--- config.mk ---
export PLATFORM = asap7
export DESIGN_NAME = sram_port_arbiter
export DESIGN_NICKNAME = d
export VERILOG_FILES = /design/src/rtl/sram_arb_pkg.sv /design/src/rtl/sram_arb_select.sv /design/src/rtl/sram_port_arbiter.sv
export SDC_FILE = /design/constraint.sdc
export NUM_CORES = 1
export LEC_CHECK = 0
export BUFFER_PORTS_ARGS = -buffer_cell BUFx3_ASAP7_75t_R
export CAP_MARGIN = 20
export CORE_MARGIN = 1.2
export CORE_UTILIZATION = 56
export CORNER = BC
export CTS_BUF_LIST = BUFx8_ASAP7_75t_R
export CTS_CLUSTER_DIAMETER = 30
export DETAILED_ROUTE_END_ITERATION = 6
export GPL_ROUTABILITY_DRIVEN = 0
export GPL_TIMING_DRIVEN = 0
export PLACE_DENSITY_LB_ADDON = 0.12
export SLEW_MARGIN = 30
export SYNTH_ARGS = -nofsm -noshare
export SYNTH_HDL_FRONTEND = slang
export SYNTH_SLANG_ARGS = --single-unit
--- constraint.sdc ---
# times in ps, capacitances in fF
create_clock -name clk -period 340 [get_ports clk]
set_clock_uncertainty 5 [all_clocks]
set_input_delay 17 -clock clk [delete_from_list [all_inputs] [get_ports clk]]
set_output_delay 17 -clock clk [all_outputs]
set_load 5 [all_outputs]
--- src/rtl/sram_arb_pkg.sv ---
// Shared types and defaults for the user-project SRAM port arbiter.
package sram_arb_pkg;

    localparam int ADDR_W_DEF     = 9;
    localparam int DATA_W_DEF     = 32;
    localparam int STARVE_LIM_DEF = 4;

    // Bit positions inside the one-hot grant vector.
    localparam int GNT_WB = 0;
    localparam int GNT_DM = 1;
    localparam int GNT_IM = 2;

    typedef enum logic [1:0] {
        OWN_NONE = 2'd0,
        OWN_WB   = 2'd1,
        OWN_DM   = 2'd2,
        OWN_IM   = 2'd3
    } owner_t;

    typedef enum logic {
        WB_IDLE = 1'b0,
        WB_ACK  = 1'b1
    } wb_state_t;

    function automatic owner_t gnt_to_owner(input logic [2:0] gnt);
        owner_t own;
        own = OWN_NONE;
        if (gnt[GNT_WB]) begin
            own = OWN_WB;
        end else if (gnt[GNT_DM]) begin
            own = OWN_DM;
        end else if (gnt[GNT_IM]) begin
            own = OWN_IM;
        end
        return own;
    endfunction

endpackage

--- src/rtl/sram_arb_select.sv ---
// Combinational winner selection: Wishbone first, then data port, then fetch,
// except that a starved fetch port jumps ahead of the data port.
module sram_arb_select
    import sram_arb_pkg::*;
(
    input  logic       i_wb_elig,
    input  logic       i_dm_elig,
    input  logic       i_im_elig,
    input  logic       i_im_starved,
    output logic [2:0] o_gnt
);

    always_comb begin
        o_gnt = 3'b000;
        if (i_wb_elig) begin
            o_gnt[GNT_WB] = 1'b1;
        end else if (i_im_elig && i_im_starved) begin
            o_gnt[GNT_IM] = 1'b1;
        end else if (i_dm_elig) begin
            o_gnt[GNT_DM] = 1'b1;
        end else if (i_im_elig) begin
            o_gnt[GNT_IM] = 1'b1;
        end
    end

endmodule

--- src/rtl/sram_port_arbiter.sv ---
// Shares the single-port user-project SRAM between the Wishbone slave, the Elpis
// data port and the Elpis fetch port: one access per cycle, response one cycle later.
module sram_port_arbiter
    import sram_arb_pkg::*;
#(
    parameter int ADDR_W     = ADDR_W_DEF,
    parameter int DATA_W     = DATA_W_DEF,
    parameter int STARVE_LIM = STARVE_LIM_DEF
) (
    input  logic                clk,
    input  logic                rst_n,
    input  logic                core_hold,
    input  logic                wbs_cyc_i,
    input  logic                wbs_stb_i,
    input  logic                wbs_we_i,
    input  logic [DATA_W/8-1:0] wbs_sel_i,
    input  logic [31:0]         wbs_adr_i,
    input  logic [DATA_W-1:0]   wbs_dat_i,
    output logic                wbs_ack_o,
    output logic [DATA_W-1:0]   wbs_dat_o,
    input  logic                dm_req,
    input  logic                dm_we,
    input  logic [DATA_W/8-1:0] dm_be,
    input  logic [ADDR_W-1:0]   dm_addr,
    input  logic [DATA_W-1:0]   dm_wdata,
    output logic                dm_gnt,
    output logic                dm_rvalid,
    output logic [DATA_W-1:0]   dm_rdata,
    input  logic                im_req,
    input  logic [ADDR_W-1:0]   im_addr,
    output logic                im_gnt,
    output logic                im_rvalid,
    output logic [DATA_W-1:0]   im_rdata,
    output logic                sram_csb,
    output logic                sram_web,
    output logic [DATA_W/8-1:0] sram_wmask,
    output logic [ADDR_W-1:0]   sram_addr,
    output logic [DATA_W-1:0]   sram_din,
    input  logic [DATA_W-1:0]   sram_dout,
    output logic                o_dbg_wb_state,
    output logic [1:0]          o_dbg_owner
);

    // Handshake: a requester holds req/address/data stable until it sees its grant in
    // the same cycle; the response strobe (rvalid or ack) follows exactly one cycle later.

    localparam int SC_W = $clog2(STARVE_LIM + 1);

    wb_state_t         r_wb_state;
    wb_state_t         w_wb_state_nxt;
    owner_t            r_owner;
    logic [SC_W-1:0]   r_starve_cnt;
    logic [SC_W-1:0]   w_starve_nxt;
    logic [ADDR_W-1:0] r_sram_addr;
    logic [DATA_W-1:0] r_sram_din;
    logic [DATA_W-1:0] r_wb_rdata;
    logic [DATA_W-1:0] r_dm_rdata;
    logic [DATA_W-1:0] r_im_rdata;

    logic              w_wb_elig;
    logic              w_dm_elig;
    logic              w_im_elig;
    logic              w_im_starved;
    logic [2:0]        w_gnt;
    logic              w_unused;

    // Region decode happens upstream, so the byte offset and high address bits are ignored.
    assign w_unused = ^{wbs_adr_i[31:ADDR_W+2], wbs_adr_i[1:0]};

    // rst_n gates eligibility so no grant (and no SRAM select) escapes during reset.
    assign w_wb_elig    = rst_n & wbs_cyc_i & wbs_stb_i & (r_wb_state == WB_IDLE);
    assign w_dm_elig    = rst_n & dm_req & ~core_hold;
    assign w_im_elig    = rst_n & im_req & ~core_hold;
    assign w_im_starved = (r_starve_cnt == SC_W'(STARVE_LIM));

    sram_arb_select u_select (
        .i_wb_elig    (w_wb_elig),
        .i_dm_elig    (w_dm_elig),
        .i_im_elig    (w_im_elig),
        .i_im_starved (w_im_starved),
        .o_gnt        (w_gnt)
    );

    assign dm_gnt = w_gnt[GNT_DM];
    assign im_gnt = w_gnt[GNT_IM];

    always_comb begin
        sram_csb   = 1'b1;
        sram_web   = 1'b1;
        sram_wmask = '0;
        sram_addr  = r_sram_addr;
        sram_din   = r_sram_din;
        if (w_gnt[GNT_WB]) begin
            sram_csb   = 1'b0;
            sram_web   = ~wbs_we_i;
            sram_wmask = wbs_we_i ? wbs_sel_i : '0;
            sram_addr  = wbs_adr_i[ADDR_W+1:2];
            sram_din   = wbs_dat_i;
        end else if (w_gnt[GNT_DM]) begin
            sram_csb   = 1'b0;
            sram_web   = ~dm_we;
            sram_wmask = dm_we ? dm_be : '0;
            sram_addr  = dm_addr;
            sram_din   = dm_wdata;
        end else if (w_gnt[GNT_IM]) begin
            sram_csb   = 1'b0;
            sram_addr  = im_addr;
        end
    end

    // Starvation only accumulates while fetch is eligible and losing; it saturates at the limit.
    always_comb begin
        w_starve_nxt = r_starve_cnt;
        if (!w_im_elig || w_gnt[GNT_IM]) begin
            w_starve_nxt = '0;
        end else if (!w_im_starved) begin
            w_starve_nxt = r_starve_cnt + 1'b1;
        end
    end

    always_ff @(posedge clk or negedge rst_n) begin
        if (!rst_n) begin
            r_owner      <= OWN_NONE;
            r_starve_cnt <= '0;
            r_sram_addr  <= '0;
            r_sram_din   <= '0;
            r_wb_rdata   <= '0;
            r_dm_rdata   <= '0;
            r_im_rdata   <= '0;
        end else begin
            r_owner      <= gnt_to_owner(w_gnt);
            r_starve_cnt <= w_starve_nxt;
            r_sram_addr  <= sram_addr;
            r_sram_din   <= sram_din;
            if (r_owner == OWN_WB) begin
                r_wb_rdata <= sram_dout;
            end
            if (r_owner == OWN_DM) begin
                r_dm_rdata <= sram_dout;
            end
            if (r_owner == OWN_IM) begin
                r_im_rdata <= sram_dout;
            end
        end
    end

    always_ff @(posedge clk or negedge rst_n) begin
        if (!rst_n) begin
            r_wb_state <= WB_IDLE;
        end else begin
            r_wb_state <= w_wb_state_nxt;
        end
    end

    // The ack cycle blocks re-granting a strobe the master has not yet dropped.
    always_comb begin
        w_wb_state_nxt = r_wb_state;
        case (r_wb_state)
            WB_IDLE: if (w_gnt[GNT_WB]) w_wb_state_nxt = WB_ACK;
            WB_ACK:  w_wb_state_nxt = WB_IDLE;
            default: w_wb_state_nxt = WB_IDLE;
        endcase
    end

    always_comb begin
        wbs_ack_o = (r_wb_state == WB_ACK);
    end

    assign dm_rvalid = (r_owner == OWN_DM);
    assign im_rvalid = (r_owner == OWN_IM);

    assign wbs_dat_o = wbs_ack_o ? sram_dout : r_wb_rdata;
    assign dm_rdata  = dm_rvalid ? sram_dout : r_dm_rdata;
    assign im_rdata  = im_rvalid ? sram_dout : r_im_rdata;

    assign o_dbg_wb_state = r_wb_state;
    assign o_dbg_owner    = r_owner;

endmodule

==> run_results.csv, run 1 <==
group,metric,value,unit
finish,antenna_cells,0,
worst_hold_path,hp-class,"in2async",
logic_synthesis,yosys_warnings,1,
power_and_ir_drop,finalPower,2503,uW
critical_path,startpoint,"o_dbg_wb_state",
timing,hold-worst-slack,3.026,ps
die,die_area,251.9,um^2
critical_path,arrival,294,ps
timing,slew_violations,0,
critical_path,crit_end,"sram_addr[7]",
logic_synthesis,seq_area_frac_synth,53.34,%
finish,drive_above_1_share,54.99,%
finish,nNetsFinal,1492,
finish,nFillCells,686,
run_status,status,"finished clean",
clock_tree,clock_sinks,143,
clock_tree,clk_path_buf_depth,2,
die,fp.dieW,15.87,um
placement,dpl-instance-area,136.7,um^2
logic_synthesis,synth_top_area_share,53.34,%
clock_tree,cts_tree,"done",
power_and_ir_drop,vdd.ir_drop.worst,5.139,mV
finish,fin_area,155.2,um^2
die,die_h,15.87,um
critical_path,cp_slowest_cell,"DFFASRHQNx1",
timing,rsz0062_at_grt,"false",
critical_path,crit_path_end_kind,"output port",
routing,wl,3252,um
clock_tree,cts.clk_slew.worst_paths,13,ps
timing,finalCritPeriodShare,92.94,%
die,initial_core_util,57.36,%
power_and_ir_drop,p_leak,0.08236,uW
clock_tree,clk_latency,47,ps
grt,grt_pass1_vias,9346,
critical_path,crit_buf_inv,5,
timing,hold_viol,0,
clock_tree,cts_max_level,4,
routing,num_vias,9882,
finish,area_growth,52.74,%
critical_path,critical-path-top-delay-family,"buffers and inverters",
routing,drc,0,
grt,gr-total-overflow,0,
critical_path,crit_chain,"BUFx6f > INVx2 > OR4x2 > INVx2 > OR4x1 > AO21x2 > BUFx2 > OR2x2 > AO32x1 > BUFx3",
logic_synthesis,syn_avg_cell_area,0.1492,um^2
logic_synthesis,ys_ff_latch,143,
critical_path,cp_data_required_time,318,ps
critical_path,cp_num_cells,10,
power_and_ir_drop,pwr_density_cell,16120,nW/um^2
critical_path,worstReg2RegStart,"o_dbg_wb_state",
timing,setup_viol,0,
placement,place_ws,53.78,ps
clock_tree,root_buffer,"BUFx8",
logic_synthesis,postSynthCellCount,681,
routing,drt-initial-drc-count,230,
grt,grt_max_degree,53,
placement,portBuffers,290,
logic_synthesis,yosys.area.top_type,"DFFASRHQNx1",
timing,min_period,316.0,ps
critical_path,r2r_slack,84,ps
placement,hpwl,2086,um
run,max_cap_viol_count,0,
grt,track_usage,15.58,%
critical_path,startpoint_type,"flip-flop",
timing,relSlewSlack,48.86,%
timing,tightest_slew,163.7,ps
logic_synthesis,synth_area_leaders,"DFFASRHQNx1 (53%), AO21x1 (7.9%), OA21x2 (7.8%)",
critical_path,path_class,"reg2out",
die,rows,49,
logic_synthesis,syn_area,101.6,um^2
routing,ant_nets,0,
die,io_pins,314,
timing,fmax,3.164,GHz
logic_synthesis,synthDistinctLibCells,23,
grt,grt_pass1_wl,4919,um
routing,firstDrtPassIters,4,
clock_tree,numCtsBuffers,17,
critical_path,cp_common_cell,"INVx2",
critical_path,cp_max_fo,10,
routing,vias_per_cell,6.863,
routing,routedWlPerCell,2.258,um
critical_path,slowest_delay,42,ps
timing,timing.final.ws_setup,23.99,ps
critical_path,rr_worst_depth,10,
die,core,177.2,um^2
critical_path,r2r_end,"r_sram_addr[7]",
[worst register-to-register path, stage by stage, from the launching register on]
cell	delay (ps)
DFFASRHQNx1	42
BUFx6f	17
INVx2	11
OR4x2	41
INVx2	12
OR4x1	14
AO21x2	17
BUFx2	27
OR2x2	19
AO32x1	21
BUFx2	16
[cells in the mapped netlist]
cell,n
AND2x2,36
BUFx2,54
DFFASRHQNx1,143
XOR2x2,1
OR4x1,1
NOR2x1,1
INVx1,56
OR4x2,1
OR3x1,14
AOI21x1,3
OAI21x1,30
OA21x2,78
OR2x2,11
BUFx6f,2
AND3x1,34
TIEHIx1,1
INVx2,3
AO21x1,92
AO21x2,1
OA211x2,33
NAND2x1,71
AO32x1,13
AND4x1,2
[worst min-delay path by stage]
stage / end / slack (ps) / cells past startpoint
2_1_floorplan: o_dbg_owner[0] / -5 / 0
4_1_cts: r_starve_cnt[0] / 2 / 4
6_report: r_wb_rdata[9] / 3 / 4
3_5_place_dp: r_sram_din[8] / 26 / 3
3_3_place_gp: r_sram_din[9] / 26 / 3
5_1_grt: r_im_rdata[7] / 3 / 4
[flip-flops by register name, summed over array words and instances, names as in the netlist]
signal,cells
r_im_rdata,32
r_starve_cnt,3
r_wb_rdata,32
r_sram_addr,9
r_dm_rdata,32
o_dbg_owner,2
o_dbg_wb_state,1
r_sram_din,32
[repair_timing]
action,4_1_cts,5_1_grt
gates resized for setup,0,0
hold endpoints to repair,184,0
setup buffers,0,0
hold buffers,195,0
[logic make-up after synthesis]
group,after synthesis,synth area share (%)
flip-flops,143,53.34
AND/OR/NAND/NOR,171,14.79
AO/OA/AOI/OAI,250,24.92
other,1,0.04304
buffers and inverters,115,6.743
XOR/XNOR,1,0.1578
[layout by cell type (no fill, tap or decap)]
cell	Yosys	layout
NOR2x1	1	1
DFFASRHQNx1	143	143
AND2x2	36	36
INVx5	0	4
NAND2x1	71	71
AOI21x1	3	3
OR3x1	14	14
OR2x2	11	11
AND3x1	34	34
INVx3	0	3
OA21x2	78	78
BUFx16f	0	2
OAI21x1	30	30
AO32x1	13	13
INVx4	0	4
BUFx6f	2	2
BUFx4	0	1
BUFx2	54	249
INVx1	56	57
TIEHIx1	1	143
BUFx8	0	18
AO21x1	92	92
OA211x2	33	33
INVx2	3	5
BUFx3	0	289
AO21x2	1	1
OR4x1	1	1
OR4x2	1	1
AND4x1	2	2
XOR2x2	1	1
[metal layers]
layer  global-route usage (%)  up-vias  wire, um
M7                          0        -         0
M6                          0        0         0
M5                      6.096        0       205
M4                      7.794      206       583
M3                      31.92     1083      1587
M2                      30.94     5137       876
M1                          -     3456         -
[power by group]
part	internal (uW)	switching, uW	leakage (uW)
Combinational	560	584	0.0619
Clock	261	263	0.00356
Sequential	767	68.1	0.0169
[metrics by stage]
stage / util (%) / std cells / setup TNS, ps
floorplan: - / 823 / 0
global placement: 76.79 / 1211 / -1226
detailed placement: 77.16 / 1213 / 0
CTS: 87.61 / 1440 / 0
global route: 87.61 / 1440 / 0
finish: 87.61 / 1440 / 0
[layout make-up]
cell class,instances,area [um^2],share of cell area (%)
clock inverters,14,1.137,0.7327
tie cells,143,6.255,4.030
plain buffers,56,4.228,2.724
inverters,59,2.624,1.691
well taps,98,2.858,1.841
flip-flops and latches,143,54.21,34.92
multi-input cells,422,40.52,26.10
clock buffers,18,3.149,2.029
repair buffers,487,40.24,25.93
(Power assumes the default switching activity.)
==> run 2: changes to the inputs <==
--- a/config.mk
+++ b/config.mk
@@ -5,6 +5,7 @@
 export SDC_FILE = /design/constraint.sdc
 export NUM_CORES = 1
 export LEC_CHECK = 0
+export ABC_AREA = 1
 export BUFFER_PORTS_ARGS = -buffer_cell BUFx3_ASAP7_75t_R
 export CAP_MARGIN = 20
 export CORE_MARGIN = 1.2
==> run_results.csv, run 2 <==
group,metric,value,unit
clock_tree,root_buffer,"BUFx8",
finish,nFillCells,683,
logic_synthesis,synthDistinctLibCells,23,
timing,rsz0062_at_grt,"false",
logic_synthesis,seq_area_frac_synth,50.72,%
power_and_ir_drop,vdd.ir_drop.worst,5.436,mV
clock_tree,numCtsBuffers,17,
timing,fmax,3.201,GHz
routing,routedWlPerCell,2.245,um
critical_path,path_class,"in2out",
power_and_ir_drop,finalPower,2362,uW
die,io_pins,314,
logic_synthesis,synth_common_cells,"DFFASRHQNx1 (143), NOR2x1 (133), AO21x1 (130), INVx1 (127), AOI21x1 (49)",
routing,wl,3524,um
critical_path,crit_path_end_kind,"output port",
clock_tree,clock_sinks,143,
routing,num_vias,10410,
finish,stdcell_count,1570,
logic_synthesis,syn_avg_cell_area,0.1405,um^2
placement,dpl-instance-area,142.4,um^2
timing,setup_viol,0,
timing,timing.final.ws_setup,27.61,ps
clock_tree,cts_max_level,4,
die,core,185.9,um^2
finish,drive_above_1_share,44.63,%
finish,area_growth,53.68,%
clock_tree,clk_latency,47,ps
timing,finalCritPeriodShare,91.88,%
finish,fin_area,164.3,um^2
grt,grt_pass1_vias,9967,
die,die_area,262.9,um^2
timing,min_period,312.4,ps
routing,ant_nets,0,
logic_synthesis,synth_area_leaders,"DFFASRHQNx1 (51%), NOR2x1 (11%), AO21x1 (11%)",
finish,antenna_cells,0,
logic_synthesis,syn_area,106.9,um^2
finish,nNetsFinal,1621,
grt,gr-total-overflow,0,
timing,hold_viol,0,
logic_synthesis,postSynthCellCount,761,
finish,final_cell_mix,"BUFx3 (297), BUFx2 (281), DFFASRHQNx1 (143), TIEHIx1 (143), NOR2x1 (133)",
critical_path,arrival,290,ps
grt,grt_pass1_wl,5303,um
logic_synthesis,yosys.area.top_type,"DFFASRHQNx1",
die,die_h,16.22,um
logic_synthesis,yosys_warnings,1,
grt,track_usage,16.09,%
logic_synthesis,yosysMostFrequentCell,"DFFASRHQNx1",
logic_synthesis,synthArstFlopShare,100.0,%
logic_synthesis,synth_top_area_share,50.72,%
die,rows,50,
run_status,status,"finished clean",
critical_path,cp_data_required_time,318,ps
placement,dp.cells,1296,
logic_synthesis,synthFlopType,"DFFASRHQNx1",
timing,tightest_slew,84.67,ps
placement,portBuffers,290,
routing,wl_m4,511,um
clock_tree,cts.clk_slew.worst_paths,14,ps
die,fp.dieW,16.22,um
clock_tree,cts_resized,0,
placement,hpwl,2089,um
routing,wl_m2,958,um
run,max_cap_viol_count,0,
worst_hold_path,hp-class,"in2reg",
routing,drc,0,
timing,slew_violations,0,
routing,drt-initial-drc-count,188,
die,initial_core_util,57.50,%
logic_synthesis,ys_ff_latch,143,
grt,grt_max_degree,51,
power_and_ir_drop,pwr_density_cell,14380,nW/um^2
placement,place_ws,69.60,ps
clock_tree,clk_path_buf_depth,2,
finish,final_util,88.36,%
timing,relSlewSlack,73.54,%
routing,vias_per_cell,6.631,
finish,final_common_cell,"BUFx3",
critical_path,cp_max_fo,50,
critical_path,startpoint_type,"input port",
clock_tree,cts_tree,"done",
routing,firstDrtPassIters,4,
routing,m3_length,1818,um
power_and_ir_drop,p_leak,0.08336,uW
-- run 2: path summary, 6_finish.rpt --
kind | start | to | slack [ps] | cells past startpoint
worst max-delay path | rst_n | sram_din[20] | 28 | 13
worst min register to register | r_wb_rdata[0] | r_wb_rdata[0] | 43 | 2
worst min-delay path | im_addr[4] | r_sram_addr[4] | 2 | 6
worst max register to register | o_dbg_wb_state | r_sram_addr[6] | 112 | 9
max in group asynchronous | rst_n | r_sram_din[24] | 263 | 6
min in group asynchronous | rst_n | r_dm_rdata[20] | 8 | 5
-- run 2: kinds of logic (layout without fill, tap and decap cells) --
group           after synthesis  count (layout)  share of synthesized area [%]
xor+xnor                      1               1                         0.1500
flops                       143             143                          50.72
other cells                   1             143                        0.04092
buf+inv                     178             745                          8.839
compound gates              235             235                          23.08
simple gates                203             203                          17.17
-- run 2: report_power, final --
group / switching (uW) / total, uW / internal (uW)
Combinational: 586 / 1070 / 480
Clock: 250 / 517 / 267
Sequential: 58.2 / 779 / 720
Total: 894 / 2360 / 1470
-- run 2: final cells by class --
class,instances,area [um^2],share of cell area (%)
Clock buffer,19,3.324,2.024
Buffer,48,3.718,2.263
Sequential cell,143,54.21,33.00
Inverter,130,5.730,3.488
Tap cell,100,2.916,1.775
Clock inverter,12,0.8456,0.5148
Tie cell,143,6.255,3.808
Multi-Input combinational cell,439,43.19,26.29
Timing Repair Buffer,536,44.08,26.83
-- run 2: layer usage --
layer | GRT usage, % | vias up | share of wire [%]
M4 | 7.057 | 232 | 15
M7 | 0 | - | 0
M2 | 30.25 | 5436 | 27
M5 | 6.254 | 0 | 6.7
M6 | 0 | 0 | 0
M1 | - | 3645 | -
M3 | 35.06 | 1097 | 52
-- run 2: critical path: stages --
cell and delay, ps:
BUFx2 11, BUFx2 12, BUFx2 13, BUFx4f 16, BUFx16f 18, NAND3x1 44, INVx2 15, AOI21x1 16
BUFx3 23, BUFx2 26, OR2x2 20, AOI22x1 10, BUFx3 22
-- run 2: repair_timing --
item,CTS,global route
hold buffers,243,0
endpoints found under the hold margin,193,0
setup buffers,0,0
-- run 2: stage by stage --
step	hold WS (ps)	setup TNS [ps]
floorplan	-4.904	0
global placement	26.66	-2928
detailed placement	16.13	0
CTS	0.9484	0
global route	2.776	0
finish	2.491	0
==> run 3: changes to the inputs <==
--- a/config.mk
+++ b/config.mk
@@ -6,12 +6,12 @@
 export NUM_CORES = 1
 export LEC_CHECK = 0
 export ABC_AREA = 1
-export BUFFER_PORTS_ARGS = -buffer_cell BUFx3_ASAP7_75t_R
+export BUFFER_PORTS_ARGS = -buffer_cell BUFx2_ASAP7_75t_R
 export CAP_MARGIN = 20
 export CORE_MARGIN = 1.2
-export CORE_UTILIZATION = 56
+export CORE_UTILIZATION = 55
 export CORNER = BC
-export CTS_BUF_LIST = BUFx8_ASAP7_75t_R
+export CTS_BUF_LIST = BUFx16f_ASAP7_75t_R
 export CTS_CLUSTER_DIAMETER = 30
 export DETAILED_ROUTE_END_ITERATION = 6
 export GPL_ROUTABILITY_DRIVEN = 0
==> run_results.csv, run 3 (synthesis gave the netlist of run 2 again) <==
group,metric,value,unit
run_status,status,"finished clean",
clock_tree,cts_max_level,4,
finish,drive_above_1_share,44.43,%
clock_tree,cts_tree,"done",
die,rows,51,
clock_tree,clock_sinks,143,
finish,final_common_cell,"BUFx2",
critical_path,cp_slowest_cell,"NAND3x1",
clock_tree,cts-hold-fix-buffers,236,
finish,nNetsFinal,1613,
grt,grt_max_degree,55,
routing,num_vias,10094,
grt,track_usage,15.00,%
clock_tree,clk_latency,46,ps
routing,drc,0,
power_and_ir_drop,vdd.ir_drop.worst,6.279,mV
finish,final_util,84.94,%
critical_path,startpoint_type,"input port",
clock_tree,root_buffer,"BUFx16f",
power_and_ir_drop,pwr_density_cell,15830,nW/um^2
die,die_h,16.34,um
die,initial_core_util,55.93,%
routing,vias_per_cell,6.450,
timing,hold_viol,0,
finish,area_growth,51.86,%
clock_tree,cts_setup_buffers,0,
critical_path,crit_buf_inv,8,
routing,ant_nets,0,
die,die_area,267.0,um^2
critical_path,crit_path_end_kind,"output port",
critical_path,arrival,284,ps
clock_tree,cts_resized,0,
placement,dpl-instance-area,137.9,um^2
placement,portBuffers,290,
timing,rsz0062_at_grt,"false",
critical_path,cp_common_cell,"BUFx2",
timing,setup_viol,0,
routing,wl_m4,482,um
run,max_cap_viol_count,0,
grt,grt_pass1_vias,9812,
critical_path,cp_data_required_time,318,ps
routing,wl_m2,931,um
critical_path,crit_chain,"BUFx2 > BUFx2 > BUFx4f > BUFx16f > NAND3x1 > INVx2 > AOI21x1 > BUFx3 > BUFx3 > AOI21x1 > OAI21x1 > NAND2x1 > BUFx2",
grt,gr-total-overflow,0,
die,io_pins,314,
finish,antenna_cells,0,
worst_hold_path,hp-class,"in2async",
power_and_ir_drop,p_leak,0.07947,uW
grt,grt_pass1_wl,5057,um
finish,final_cell_mix,"BUFx2 (563), DFFASRHQNx1 (143), TIEHIx1 (143)",
critical_path,critical-path-top-delay-family,"buffers and inverters",
clock_tree,clk_path_buf_depth,2,
finish,fin_area,162.3,um^2
die,core,191.1,um^2
timing,fmax,3.268,GHz
routing,routedWlPerCell,2.093,um
critical_path,cp_max_fo,44,
routing,firstDrtPassIters,4,
clock_tree,cts.clk_slew.worst_paths,9,ps
timing,finalCritPeriodShare,90.01,%
timing,tightest_slew,162.0,ps
timing,slew_violations,0,
critical_path,slowest_delay,43,ps
timing,relSlewSlack,49.38,%
finish,nFillCells,766,
critical_path,path_class,"in2out",
timing,fin_tns_setup,0,ps
routing,m3_length,1667,um
die,fp.dieW,16.34,um
clock_tree,numCtsBuffers,17,
timing,min_period,306.0,ps
placement,hpwl,2040,um
routing,topRoutingLayerUsed,"M5",
routing,drt-initial-drc-count,158,
routing,wl,3275,um
run 3: path summary, 6_finish.rpt:
kind,startpoint,end,slack [ps],cells after the start
min,rst_n,r_im_rdata[12],3,4
max reg2reg,o_dbg_wb_state,r_sram_addr[5],108,9
max in group asynchronous,rst_n,r_im_rdata[17],258,4
min in group clk,im_addr[1],r_sram_addr[1],5,6
min reg2reg,r_wb_rdata[7],r_wb_rdata[7],43,2
max,rst_n,sram_addr[5],34,13
run 3: worst min-delay path, cell delays in order:
cell     delay (ps)
BUFx2            10
BUFx2            12
BUFx4f           15
BUFx16f          17
run 3: metrics by stage:
step	instances	total power [uW]	hold WS [ps]	setup slack, ps
floorplan	903	1400	-4.904	136.0
global placement	1295	1661	27.20	-132.8
detailed placement	1297	1667	25.46	44.80
CTS	1565	2553	0.6255	58.17
global route	1565	2627	2.983	28.45
finish	1565	2569	2.670	33.96
run 3: per-layer routing:
layer	up-vias	GRT usage [%]
M7	-	0
M6	0	0
M5	0	5.562
M4	200	6.735
M3	952	32.45
M2	5312	28.51
M1	3630	-
run 3: layout make-up:
class | count | area, um^2 | share of cell area [%]
multi-input cells | 439 | 43.19 | 26.61
tie cells | 143 | 6.255 | 3.853
plain buffers | 48 | 3.718 | 2.290
inverters | 130 | 5.730 | 3.530
clock inverters | 15 | 1.764 | 1.087
well taps | 102 | 2.974 | 1.832
repair buffers | 528 | 39.03 | 24.05
clock buffers | 17 | 5.453 | 3.359
flip-flops and latches | 143 | 54.21 | 33.40
run 3: power by group:
part,switching [uW],total [uW],internal (uW)
logic,573,984,411
registers,57.2,780,723
clock network,322,805,483
total,952,2570,1620
